===== src/rtl/adder_bist.sv =====
// Built-in self test for a WIDTH-bit ripple-carry adder: LFSR operands out, {cout,sum} checked against a+b+cin.
// Define BIST_CIN_EN to drive the carry-in from the LFSR; otherwise cin_o is held at 0.
module adder_bist #(
    parameter int unsigned WIDTH       = 4,
    parameter int unsigned NUM_VECTORS = 175,
    parameter logic [15:0] SEED        = 16'hACE1,
    parameter int unsigned ERR_W       = 16
) (
    input  logic             clk,
    input  logic             reset,
    input  logic             start,
    output logic [WIDTH-1:0] a_o,
    output logic [WIDTH-1:0] b_o,
    output logic             cin_o,
    input  logic [WIDTH-1:0] sum_i,
    input  logic             cout_i,
    output logic             busy,
    output logic             done,
    output logic             pass,
    output logic [15:0]      vec_count,
    output logic [ERR_W-1:0] err_count,
    output logic [15:0]      first_fail_idx
);

    typedef enum logic [1:0] {IDLE, DRIVE, CHECK, DONE} state_t;

    localparam logic [15:0] LFSR_MASK = 16'hB400;
    localparam logic [15:0] LAST_VEC  = 16'(NUM_VECTORS - 1);

    state_t             state_q, state_d;
    logic [15:0]        lfsr_q, lfsr_d, lfsr_next;
    logic [WIDTH-1:0]   a_q, a_d, b_q, b_d;
    logic               cin_q, cin_d;
    logic               done_q, done_d, pass_q, pass_d;
    logic [15:0]        vec_q, vec_d, ffi_q, ffi_d;
    logic [ERR_W-1:0]   err_q, err_d;
    logic [WIDTH:0]     exp_sum;
    logic               mismatch;

    // Galois, right shift: feedback taps applied when the bit shifted out is 1
    assign lfsr_next = {1'b0, lfsr_q[15:1]} ^ (lfsr_q[0] ? LFSR_MASK : 16'h0000);
    assign exp_sum   = {1'b0, a_q} + {1'b0, b_q} + {{WIDTH{1'b0}}, cin_q};
    assign mismatch  = {cout_i, sum_i} != exp_sum;

    always_comb begin
        state_d = state_q;
        lfsr_d  = lfsr_q;
        a_d     = a_q;
        b_d     = b_q;
        cin_d   = cin_q;
        done_d  = done_q;
        pass_d  = pass_q;
        vec_d   = vec_q;
        err_d   = err_q;
        ffi_d   = ffi_q;
        case (state_q)
            IDLE, DONE: begin
                if (start) begin
                    lfsr_d  = SEED;
                    vec_d   = '0;
                    err_d   = '0;
                    ffi_d   = 16'hFFFF;
                    done_d  = 1'b0;
                    pass_d  = 1'b0;
                    state_d = DRIVE;
                end
            end
            DRIVE: begin
                a_d = lfsr_q[WIDTH-1:0];
                b_d = lfsr_q[2*WIDTH-1:WIDTH];
`ifdef BIST_CIN_EN
                cin_d = lfsr_q[15];
`else
                cin_d = 1'b0;
`endif
                lfsr_d  = lfsr_next;
                state_d = CHECK;
            end
            CHECK: begin
                if (mismatch) begin
                    if (err_q != {ERR_W{1'b1}})
                        err_d = err_q + 1'b1;
                    // err_count never decreases within a run, so zero means no earlier failure
                    if (err_q == '0)
                        ffi_d = vec_q;
                end
                vec_d = vec_q + 16'd1;
                if (vec_q == LAST_VEC) begin
                    state_d = DONE;
                    done_d  = 1'b1;
                    pass_d  = (err_d == '0);
                end else begin
                    state_d = DRIVE;
                end
            end
            default: state_d = IDLE;
        endcase
    end

    always_ff @(posedge clk) begin
        if (reset) begin
            state_q <= IDLE;
            lfsr_q  <= SEED;
            a_q     <= '0;
            b_q     <= '0;
            cin_q   <= 1'b0;
            done_q  <= 1'b0;
            pass_q  <= 1'b0;
            vec_q   <= '0;
            err_q   <= '0;
            ffi_q   <= 16'hFFFF;
        end else begin
            state_q <= state_d;
            lfsr_q  <= lfsr_d;
            a_q     <= a_d;
            b_q     <= b_d;
            cin_q   <= cin_d;
            done_q  <= done_d;
            pass_q  <= pass_d;
            vec_q   <= vec_d;
            err_q   <= err_d;
            ffi_q   <= ffi_d;
        end
    end

    assign a_o            = a_q;
    assign b_o            = b_q;
    assign cin_o          = cin_q;
    assign busy           = (state_q == DRIVE) || (state_q == CHECK);
    assign done           = done_q;
    assign pass           = pass_q;
    assign vec_count      = vec_q;
    assign err_count      = err_q;
    assign first_fail_idx = ffi_q;

endmodule


===== config.mk =====
export PLATFORM = ihp-sg13g2
export DESIGN_NAME = adder_bist
export DESIGN_NICKNAME = d
export VERILOG_FILES = /design/src/rtl/adder_bist.sv
export SDC_FILE = /design/constraint.sdc
export NUM_CORES = 1
export LEC_CHECK = 0
export ABC_AREA = 1
export CORE_MARGIN = 25
export CORE_UTILIZATION = 60
export CTS_CLUSTER_DIAMETER = 50
export DETAILED_ROUTE_END_ITERATION = 16
export DONT_BUFFER_PORTS = 1
export MAX_ROUTING_LAYER = Metal4
export PLACE_DENSITY = 0.76
export SETUP_SLACK_MARGIN = 0.4
export SLEW_MARGIN = 20
export SYNTH_ARGS = -nofsm -noshare
export SYNTH_HDL_FRONTEND = slang
export SYNTH_SLANG_ARGS = --single-unit

===== constraint.sdc =====
create_clock -name clk -period 1.83 [get_ports clk]
set_input_delay 0.0915 -clock clk [delete_from_list [all_inputs] [get_ports clk]]
set_output_delay 0.0915 -clock clk [all_outputs]
set_load 0.05 [all_outputs]

==> reports/results.tsv, run 1 <==
stage	metric	value	unit
worst_setup_path	CP max stage delay	0.19	ns
outcome	status	finished with violations	
clock_network	hold buffers post-CTS	5	
route	DR vias/cell	5.70	
global_routing	wire length of the first global-routing pass	25.7	mm
yosys	parity-gate share of the synthesized area counting xor and xnor cells	3.75	%
timing	Final Hold Vio Count	36	
timing	max-fanout violation count	1	
global_routing	maximum number of pins on one net before global-route repair	39	
global_routing	total gr overflow	0	
floorplan	die span in x	161	microns
worst_setup_path	kind of critical path	reg -> reg	
yosys	simple-gate area share of the yosys netlist	25.8	%
worst_setup_path	register-to-register setup slack	0.07	ns
final_layout	most common cell after layout, fill and taps aside	buf_1	
final_layout	fin util	83.2	%
worst_setup_path	Crit. Startpoint	vec_count[3]	
global_routing	number of global-route vias before repair	3934	
route	Pre-Repair DR Iteration Count	4	
floorplan	number of standard-cell rows in the floorplan	28	
clock_network	CTS max path bufs	2	
worst_setup_path	count of cells along the worst register-to-register path	19	
worst_setup_path	capturing instance or port of the critical path	vec_count[7]	
route	Wirelength per Cell	23.4	microns
global_routing	initial antenna violation count	0	
timing	hold_ws	-0.193	ns
floorplan	initial core utilization	63.2	%
pwr	Max rail drop VDD	7460	uV
timing	Final period util	96.0	%
pwr	Clk network pwr share	30.1	%
yosys	combined area of all synthesized cells	0.00735	sq mm
timing	setup-violating endpoint count in the final report	0	
yosys	Mapped Cells	501	
worst_setup_path	Bufs and invs on worst path	14	
clock_network	clock root cell	buf_4	
final_layout	antenna diode count	0	
floorplan	Die Footprint	0.0258	sq mm
yosys	Netlist cell types	30	
yosys	warnings from Yosys	1	
pwr	Net Switching	0.806	mW
worst_setup_path	Crit path top cell by count	buf_1	
route	Detailed Route Iter0 Violations	327	
timing	setup repair after global routing missed its margin	true	
route	Total Routed Length	16.6	mm
pwr	power per standard cell area	410	mW/mm^2
yosys	flip-flop and latch count after synthesis	76	
floorplan	height of the chip	161	microns
pwr	leakage power total	191	nW
worst_setup_path	endpoint required time on the critical path	2.03	ns
clock_network	CTS HTree Levels	4	
yosys	post-synthesis compound-gate area fraction	12.9	%
clock_network	clock sink count	76	
worst_setup_path	end of the worst register-to-register path	vec_count[7]	
route	DRC violations left	0	
worst_setup_path	Worst setup SP type	flop	
worst_setup_path	critical path endpoint category	flop	
floorplan	number of tap instances	0	
final_layout	Total Nets Final	708	
hold_path	worst min path class	in -> reg	
worst_setup_path	number of gates on the worst path with buffers counted	19	
timing	minimum setup slack in the final design	0.0726	ns
yosys	synthesized area per cell	14.7	sq um
clock_network	CTS tree	done	
clock_network	CTS Buf Count	17	
worst_setup_path	Worst path slowest cell	dfrbpq_2	
worst_setup_path	Critical Path AT	1.96	ns
place	post-placement worst setup slack	0.00663	ns
clock_network	CTS clk-pin slew, worst paths	0.04	ns
pwr	share of power burned in registers	60.6	%
timing	f_max	0.569	GHz
timing	worst clock skew	0.00726	ns
timing	slew of the pin with the lowest slew margin	0.356	ns
timing	Slew Limit Headroom	85.8	%
timing	total negative slack for setup checks	0	ns
route	via count	4059	
final_layout	proportion of layout cells with a drive suffix above 1	20.6	%
yosys	dominant combinational cell family by area after synthesis	simple AND/OR/NAND/NOR gates	
yosys	sequential share of the synthesized area	50.6	%
global_routing	GRT Util Overall	12.1	%
run	reported max-cap violation count	0	
outcome	failing checks	hold timing, fanout limit	
floorplan	Core Box Area	0.0116	sq mm
worst_setup_path	series of cell instances along the critical path	nand2_2, nor2_2, inv_2, nor2b_2, nand3_1, buf_1, buf_1, buf_1, buf_2, buf_2, buf_1, buf_1, buf_1, buf_1, buf_1, buf_2, buf_2, buf_1, a221oi_1	
place	dpl hpwl	11.3	mm
pwr	Pint	3.16	mW
pwr	Comb power frac	9.3	%
pwr	switching share of power	20.3	%
worst_setup_path	crit path max fanout	2	
final_layout	most frequent cells in the layout	106 x buf_1, 76 x tiehi, 69 x nand2_1	
timing	Final min period	1.76	ns
route	antenna-violating nets left	0	
place	input/output buffers	0	
floorplan	# IOs	68	
worst_setup_path	FF-to-FF Start	vec_count[3]	
final_layout	Area growth, synth to finish	31.7	%
yosys	post-synthesis mux area share	0	%
clock_network	Skew-Pair Late Insertion Delay	0.34	ns
place	routability congestion estimate from global placement	0.653	
timing	max-slew violation total from the final report	0	
worst_setup_path	delay-heaviest family, CP	buffers and inverters	
==> worst reg2reg max path, delay by kind of cell (launching register included) <==
family | cells | stage delay, ns
and+or+nand+nor | 4 | 0.34
DFF | 1 | 0.19
buffers and inverters | 14 | 0.95
AOI/OAI and AO/OA | 1 | 0.14
==> logic make-up after synthesis <==
logic type	count (synthesis)
simple gates	228
other cells	2
xor+xnor	19
buf+inv	79
compound gates	97
flops	76
==> synth_stat cells <==
cell / count / area (sq um)
a21o_1: 8 / 102
a21oi_1: 37 / 336
a221oi_1: 5 / 72.6
a22oi_1: 5 / 54.2
buf_1: 15 / 109
buf_2: 6 / 54.4
dfrbpq_1: 76 / 3720
inv_1: 49 / 267
inv_2: 8 / 58.1
inv_4: 1 / 10.9
nand2_1: 101 / 733
nand2_2: 7 / 76.2
nand2b_1: 9 / 81.6
nand2b_2: 1 / 14.5
nand3_1: 31 / 281
nand3b_1: 2 / 25.4
nand4_1: 3 / 32.7
nor2_1: 37 / 269
nor2_2: 14 / 152
nor2b_1: 1 / 9.07
nor2b_2: 2 / 25.4
nor3_1: 13 / 118
nor4_1: 5 / 54.4
o21ai_1: 42 / 381
or2_1: 1 / 9.07
or4_1: 1 / 14.5
tiehi: 1 / 7.26
tielo: 1 / 7.26
xnor2_1: 13 / 189
xor2_1: 6 / 87.1
==> cell type report <==
cell class	instances	area, sq um
clock buffer	27	464
clock inverter	4	21.8
fill	431	1950
inverter	58	347
multi-input combinational	344	3360
sequential	76	3740
tie	77	559
timing repair buffer	126	1180
==> flip-flops by register name (all words and copies together), names as in the netlist <==
name	count
a_o	4
b_o	4
done	1
err_count	16
first_fail_idx	16
lfsr_q	16
pass	1
state_q	2
vec_count	16
==> worst min-delay path by stage <==
stage	startpoint	to	slack [ns]	cells after the start
floorplan	start	state_q[0]	0.24	2
global placement	reset	err_count[14]	0.16	1
detailed placement	reset	err_count[14]	0.16	1
CTS	reset	err_count[14]	-0.19	1
global route	reset	err_count[12]	-0.21	1
finish	reset	err_count[12]	-0.19	1
==> per-layer routing <==
metal   global-route usage (%)  share of wire [%]  vias up  wire (microns)
Metal1                       -                  -     2028               -
Metal2                    23.4                 53     1820            8800
Metal3                    12.1                 39      211            6550
Metal4                   0.817                7.6        0            1270
Metal5                       -                  0        -               0
==> what timing repair did <==
action	4_1_cts	5_1_grt
setup endpoints to repair	50	53
setup buffers	55	8
pin swaps	27	26
resized for setup	44	40
hold endpoints to repair	41	36
==> power groups by stage <==
| stage | combinational, mW | clock, mW | sequential [mW] |
|---|---|---|---|
| floorplan | 0.200 | 0 | 2.43 |
| global placement | 0.258 | 0 | 2.42 |
| detailed placement | 0.265 | 0 | 2.43 |
| CTS | 0.333 | 1.21 | 2.40 |
| global route | 0.404 | 1.28 | 2.41 |
| finish | 0.369 | 1.20 | 2.40 |
==> through the flow <==
stage	area (sq um)	total power [mW]	std cells	hold WS, ns
6_report	9680	3.97	712	-0.193
3_3_place_gp	8210	2.68	613	0.160
5_1_grt	9680	4.10	712	-0.214
4_1_cts	9450	3.95	704	-0.188
2_1_floorplan	7970	2.63	576	0.236
3_5_place_dp	8210	2.69	613	0.165
(Power assumes the default switching activity.)
==> run 2, diff against run 1 <==
--- a/config.mk
+++ b/config.mk
@@ -6,13 +6,13 @@
 export NUM_CORES = 1
 export LEC_CHECK = 0
 export ABC_AREA = 1
+export BUFFER_PORTS_ARGS = -buffer_cell sg13g2_buf_4
 export CORE_MARGIN = 25
-export CORE_UTILIZATION = 60
+export CORE_UTILIZATION = 46
 export CTS_CLUSTER_DIAMETER = 50
 export DETAILED_ROUTE_END_ITERATION = 16
-export DONT_BUFFER_PORTS = 1
 export MAX_ROUTING_LAYER = Metal4
-export PLACE_DENSITY = 0.76
+export PLACE_DENSITY = 0.65
 export SETUP_SLACK_MARGIN = 0.4
 export SLEW_MARGIN = 20
 export SYNTH_ARGS = -nofsm -noshare
==> run 2 against run 1 <==
Compared with the run above: the flow finishes with violations (fanout limit, setup timing); sequential cell count did not move; setup slack got worse by 0.082 ns; first-iteration DRC count fell by 8.0%; cell area rose by 13%; highest routed layer unchanged.
==> reports/results.tsv, run 2 (synthesis gave the netlist of run 1 again) <==
stage	metric	value	unit	change
route	Wirelength per Cell	22.7	microns	-2.7%
route	antenna-violating nets left	0		unchanged
worst_setup_path	critical path endpoint category	flop		
floorplan	# IOs	68		unchanged
place	post-placement worst setup slack	0.0253	ns	+0.0187 ns
hold_path	worst min path class	in -> reg		
timing	max-fanout violation count	1		unchanged
clock_network	CTS HTree Levels	4		unchanged
worst_setup_path	endpoint required time on the critical path	2.04	ns	about the same
place	total instance count after detailed placement	651		+6.2%
global_routing	wire length of the first global-routing pass	26.9	mm	+4.5%
route	DRC violations left	0		unchanged
timing	Slew Limit Headroom	89.8	%	+4.0 points
clock_network	clock root cell	buf_4		
timing	f_max	0.544	GHz	-4.4%
outcome	failing checks	fanout limit, setup timing		
final_layout	proportion of layout cells with a drive suffix above 1	27.9	%	+7.3 points
timing	Final Hold Vio Count	0		-100%
worst_setup_path	Crit path top cell by count	buf_1		
floorplan	die span in x	176	microns	+9.8%
floorplan	Die Footprint	0.0311	sq mm	+21%
worst_setup_path	Worst path slowest cell	dfrbpq_2		
timing	Final period util	101	%	+4.5 points
place	routability congestion estimate from global placement	0.654		+0.17%
global_routing	initial antenna violation count	0		unchanged
final_layout	Layout fillers	766		+78%
final_layout	area occupied by registers	0.00374	sq mm	unchanged
final_layout	Area growth, synth to finish	49.1	%	
global_routing	total gr overflow	0		unchanged
worst_setup_path	delay-heaviest family, CP	buffers and inverters		
clock_network	CTS clk-pin slew, worst paths	0.03	ns	about the same
worst_setup_path	CP max stage delay	0.19	ns	about the same
worst_setup_path	Bufs and invs on worst path	19		+5
route	Detailed Route Iter0 Violations	301		-8.0%
final_layout	most common cell after layout, fill and taps aside	buf_1		
final_layout	most frequent cells in the layout	122 x buf_1, 76 x tiehi, 74 x nand2_1		
worst_setup_path	FF-to-FF Start	vec_count[0]		
global_routing	layer with the highest usage after global routing	Metal2		
global_routing	Metal3 global-route usage	10.3	%	-1.8 points
timing	slew of the pin with the lowest slew margin	0.255	ns	-0.101 ns
clock_network	CTS max path bufs	2		unchanged
floorplan	number of tap instances	0		unchanged
pwr	leakage power total	373	nW	+95%
final_layout	Total Nets Final	801		+13%
hold_path	hold endpoint	lfsr_q[12]		
clock_network	CTS Buf Count	17		unchanged
worst_setup_path	end of the worst register-to-register path	vec_count[3]		
route	via count	4312		+6.2%
place	input/output buffers	66		+66
worst_setup_path	Critical Path AT	2.05	ns	+0.09 ns
final_layout	non-filler cells, final	806		+13%
worst_setup_path	count of cells along the worst register-to-register path	23		+4
clock_network	clock sink count	76		unchanged
route	DR vias/cell	5.35		-6.2%
timing	Final min period	1.84	ns	+0.0818 ns
global_routing	GRT Util Overall	10.4	%	-1.6 points
pwr	power per standard cell area	369	mW/mm^2	-9.9%
floorplan	Core Box Area	0.0157	sq mm	+35%
outcome	status	finished with violations		
timing	worst clock skew	0.00711	ns	-0.000148 ns
floorplan	height of the chip	176	microns	+9.8%
timing	setup-violating endpoint count in the final report	1		+1
run	reported max-cap violation count	0		unchanged
route	Pre-Repair DR Iteration Count	4		unchanged
clock_network	Skew-Pair Late Insertion Delay	0.34	ns	about the same
worst_setup_path	register-to-register setup slack	-0.009	ns	-0.08 ns
hold_path	worst hold path stage count	3		+2
timing	setup repair after global routing missed its margin	true		
final_layout	fin util	69.9	%	-13 points
timing	minimum setup slack in the final design	-0.00920	ns	-0.0818 ns
floorplan	initial core utilization	46.9	%	-16 points
route	Total Routed Length	18.3	mm	+10%
worst_setup_path	crit path max fanout	2		unchanged
hold_path	source of the worst hold timing path	reset		
global_routing	number of global-route vias before repair	4162		+5.8%
place	dpl hpwl	11.5	mm	+2.0%
worst_setup_path	kind of critical path	reg -> reg		
global_routing	maximum number of pins on one net before global-route repair	17		-56%
worst_setup_path	series of cell instances along the critical path	nand2_2, nor2_2, buf_2, inv_4, buf_4, buf_4, buf_1, buf_1, buf_1, buf_1, buf_2, buf_1, buf_1, buf_1, buf_1, buf_1, buf_1, buf_1, buf_1, buf_1, buf_2, nand2_2, a21oi_2		
pwr	Design Power	4.05	mW	+2.1%
global_routing	GRT Metal2 Usage	20.4	%	-3.0 points
clock_network	CTS tree	done		
final_layout	area occupied by multi-input gates	0.00337	sq mm	+0.22%
global_routing	fraction of Metal4 tracks used by global routing	0.720	%	-0.097 points
timing	max-slew violation total from the final report	0		unchanged
timing	hold_ws	0.298	ns	+0.491 ns
floorplan	number of standard-cell rows in the floorplan	33		+18%
worst_setup_path	Worst setup SP type	flop		
final_layout	antenna diode count	0		unchanged
pwr	Max rail drop VDD	9600	uV	+29%
## run 2: worst max-delay path by stage
stage | from | to | slack [ns] | cells after the start
after floorplan | vec_count[0] | vec_count[15] | 0.23 | 21
after global placement | a_o[0] | pass | 0.13 | 16
after detailed placement | a_o[0] | pass | 0.03 | 16
after CTS | a_o[0] | pass | 0.16 | 17
after global routing | vec_count[11] | pass | -0.12 | 13
final | vec_count[0] | vec_count[3] | -0.009 | 23
## run 2: tightest hold or removal path, delay by kind of cell
kind / cells / cell delay (ns)
buffers and inverters: 2 / 0.46
and+or+nand+nor: 1 / 0.04
## run 2: cell type report
class / count / share of cell area [%]
Sequential cell: 76 / 34.2
Multi-Input combinational cell: 344 / 30.8
Timing Repair Buffer: 219 / 22.2
Tie cell: 77 / 5.10
Clock buffer: 28 / 4.30
Inverter: 58 / 3.28
Clock inverter: 4 / 0.199
## run 2: repair_timing
action                                  in CTS  in global routing
gates resized for setup                     28                 79
hold buffers                                 2                  0
setup buffers                              104                 17
endpoints found under the setup margin      40                 57
pin swaps                                   25                 31
hold endpoints to repair                     2                  0
## run 2: layer usage
metal | share of wire (%) | wire, microns | up-vias
Metal3 | 37 | 6850 | 161
Metal2 | 57 | 10500 | 1937
Metal4 | 5.5 | 1010 | 0
Metal5 | 0 | 0 | -
Metal1 | - | - | 2214
## run 2: report_power, final
part	total, mW	switching (mW)	internal, mW
clock	1.21	0.476	0.733
sequential	2.33	0.0366	2.29
combinational	0.512	0.322	0.190
total	4.05	0.834	3.22
## run 2: stage by stage
stage | TNS [ns] | area [sq um]
final | -0.00920 | 11000
after global routing | -0.474 | 11000
after CTS | 0 | 10400
after detailed placement | 0 | 8970
after global placement | 0 | 8970
after floorplan | 0 | 7970
==> run 3, diff against run 2 <==
--- a/config.mk
+++ b/config.mk
@@ -8,11 +8,10 @@
 export ABC_AREA = 1
 export BUFFER_PORTS_ARGS = -buffer_cell sg13g2_buf_4
 export CORE_MARGIN = 25
-export CORE_UTILIZATION = 46
+export CORE_UTILIZATION = 35
 export CTS_CLUSTER_DIAMETER = 50
 export DETAILED_ROUTE_END_ITERATION = 16
-export MAX_ROUTING_LAYER = Metal4
-export PLACE_DENSITY = 0.65
+export PLACE_DENSITY = 0.51
 export SETUP_SLACK_MARGIN = 0.4
 export SLEW_MARGIN = 20
 export SYNTH_ARGS = -nofsm -noshare
==> constraint.sdc (replaced) <==
create_clock -name clk -period 2.2 [get_ports clk]
set_input_delay 0.11 -clock clk [delete_from_list [all_inputs] [get_ports clk]]
set_output_delay 0.11 -clock clk [all_outputs]
set_load 0.05 [all_outputs]
==> run 3 against run 2 <==
Compared with the run above: the run ends with fanout limit unresolved; setup slack gained 0.50 ns; critical path depth shrank 5; sequential power shrank 17%; global-route usage shrank 4.9 points.
==> reports/results.tsv, run 3 (synthesis gave the netlist of run 1 again) <==
stage	metric	value	unit	change
place	routability congestion estimate from global placement	0.486		-26%
worst_setup_path	Critical Path AT	1.87	ns	-0.18 ns
hold_path	worst min path class	in -> reg		
clock_network	clock root cell	buf_8		
place	cell area after placement	0.00887	sq mm	-1.0%
global_routing	wire length of the first global-routing pass	24.7	mm	-7.9%
floorplan	height of the chip	195	microns	+10%
route	via count	3692		-14%
timing	worst clock skew	0.00368	ns	-0.00343 ns
route	Total Routed Length	15.8	mm	-14%
clock_network	CTS HTree Levels	4		unchanged
pwr	Max rail drop VDD	5320	uV	-45%
route	Detailed Route Iter0 Violations	160		-47%
worst_setup_path	critical path endpoint category	flop		
global_routing	number of global-route vias before repair	3767		-9.5%
timing	Final period util	77.6	%	-23 points
route	sum of routed wire segments on Metal2	8.70	mm	-17%
place	dpl hpwl	12.2	mm	+5.9%
final_layout	antenna diode count	0		unchanged
global_routing	initial antenna violation count	0		unchanged
timing	Final min period	1.71	ns	-0.133 ns
floorplan	Die Footprint	0.0380	sq mm	+22%
route	Metal4 Wirelength	119	microns	-88%
global_routing	total gr overflow	0		unchanged
final_layout	most frequent cells in the layout	91 x nand2_1, 76 x tiehi, 70 x buf_4		
clock_network	CTS max path bufs	2		unchanged
floorplan	Core Box Area	0.0202	sq mm	+29%
timing	max-slew violation total from the final report	0		unchanged
worst_setup_path	count of cells along the worst register-to-register path	18		-22%
timing	Slew Limit Headroom	89.0	%	-0.79 points
worst_setup_path	Worst setup SP type	flop		
route	DRC violations left	0		unchanged
timing	total negative slack for setup checks	0	ns	+0.00920 ns
timing	setup-violating endpoint count in the final report	0		-1
final_layout	Layout fillers	1236		+61%
route	DR vias/cell	5.31		-0.70%
pwr	power per standard cell area	385	mW/mm^2	+4.3%
floorplan	number of tap instances	0		unchanged
route	antenna-violating nets left	0		unchanged
run	reported max-cap violation count	0		unchanged
floorplan	die span in x	195	microns	+10%
floorplan	# IOs	68		unchanged
worst_setup_path	crit path max fanout	4		+2
route	Wirelength per Cell	22.7	microns	about the same
timing	f_max	0.586	GHz	+7.8%
timing	max-fanout violation count	1		unchanged
timing	Final Hold Vio Count	0		unchanged
timing	setup repair after global routing missed its margin	true		
final_layout	Area growth, synth to finish	36.2	%	
final_layout	Total Nets Final	701		-12%
clock_network	CTS tree	done		
floorplan	initial core utilization	36.4	%	-10 points
route	Pre-Repair DR Iteration Count	4		unchanged
final_layout	most common cell after layout, fill and taps aside	nand2_1		
floorplan	number of standard-cell rows in the floorplan	37		+12%
global_routing	maximum number of pins on one net before global-route repair	17		unchanged
final_layout	Finished Cell Area	0.0100	sq mm	-8.7%
clock_network	CTS Buf Count	17		unchanged
worst_setup_path	endpoint required time on the critical path	2.36	ns	+0.32 ns
hold_path	worst hold path stage count	3		unchanged
route	Metal3 WL	6.97	mm	+1.7%
outcome	failing checks	fanout limit		
place	input/output buffers	66		unchanged
pwr	leakage power total	688	nW	+85%
clock_network	clock sink count	76		unchanged
outcome	status	finished with violations		
timing	slew of the pin with the lowest slew margin	0.275	ns	+0.0199 ns
final_layout	proportion of layout cells with a drive suffix above 1	21.3	%	-6.6 points
clock_network	CTS clk-pin slew, worst paths	0.03	ns	about the same
global_routing	GRT Util Overall	5.58	%	-4.9 points
clock_network	Skew-Pair Late Insertion Delay	0.29	ns	-0.05 ns
worst_setup_path	kind of critical path	reg -> reg		
[run 3: area by class of cell]
type	count	area, sq um	share of cell area [%]
multi-input cells	344	3190	31.9
repair buffers	119	1420	14.1
inverters	58	337	3.37
flip-flops and latches	76	3740	37.3
clock buffers	17	749	7.48
tie cells	77	559	5.58
clock inverters	4	21.8	0.217
[run 3: critical path, cell delays in order (launching register included)]
cell and delay [ns]:
dfrbpq_2 0.20, nand2_2 0.06, o21ai_1 0.16, nand2_2 0.09
nand2_2 0.04, nand2_2 0.06, nand2_1 0.06, nand2_2 0.04
nand2_1 0.04, nand3_1 0.07, buf_4 0.10, buf_8 0.08
nand3_1 0.04, buf_4 0.11, nor2_2 0.04, xnor2_1 0.11
buf_1 0.09, a21o_1 0.10, a21oi_1 0.07
[run 3: repair_timing]
item,in CTS,in global routing
resized for setup,5,28
setup buffers,3,24
pin swaps,1,15
hold endpoints to repair,3,0
endpoints found under the setup margin,25,38
hold buffers,1,0
[run 3: metrics by stage]
step                util (%)  hold WS, ns  setup WS [ns]  power (mW)  cells
finish                  49.6       0.0483          0.493        3.86    695
global route            49.6       0.0372          0.279        4.00    695
CTS                     48.1       0.0227          0.402        3.89    671
detailed placement      43.9        0.280          0.235        2.31    646
global placement        43.9        0.278          0.298        2.31    646
floorplan                  -        0.255          0.472        2.18    576
[run 3: path summary, 6_finish.rpt]
| path | slack [ns] | endpoint | from |
|---|---|---|---|
| min | 0.05 | state_q[0] | start |
| max | 0.49 | err_count[8] | b_o[0] |
| min reg2reg | 0.31 | done | done |
| max reg2reg | 0.49 | err_count[8] | b_o[0] |
[run 3: per-layer routing]
metal	part of all wire, %	global-route usage, %	up-vias
Metal1	-	-	1999
Metal2	55	14.2	1652
Metal3	44	8.76	39
Metal4	0.75	0	2
Metal5	0.013	0	-
[run 3: where the power goes]
group | internal, mW | total, mW | switching (mW)
combinational | 0.121 | 0.367 | 0.246
sequential | 1.91 | 1.94 | 0.0272
clock | 1.09 | 1.56 | 0.464
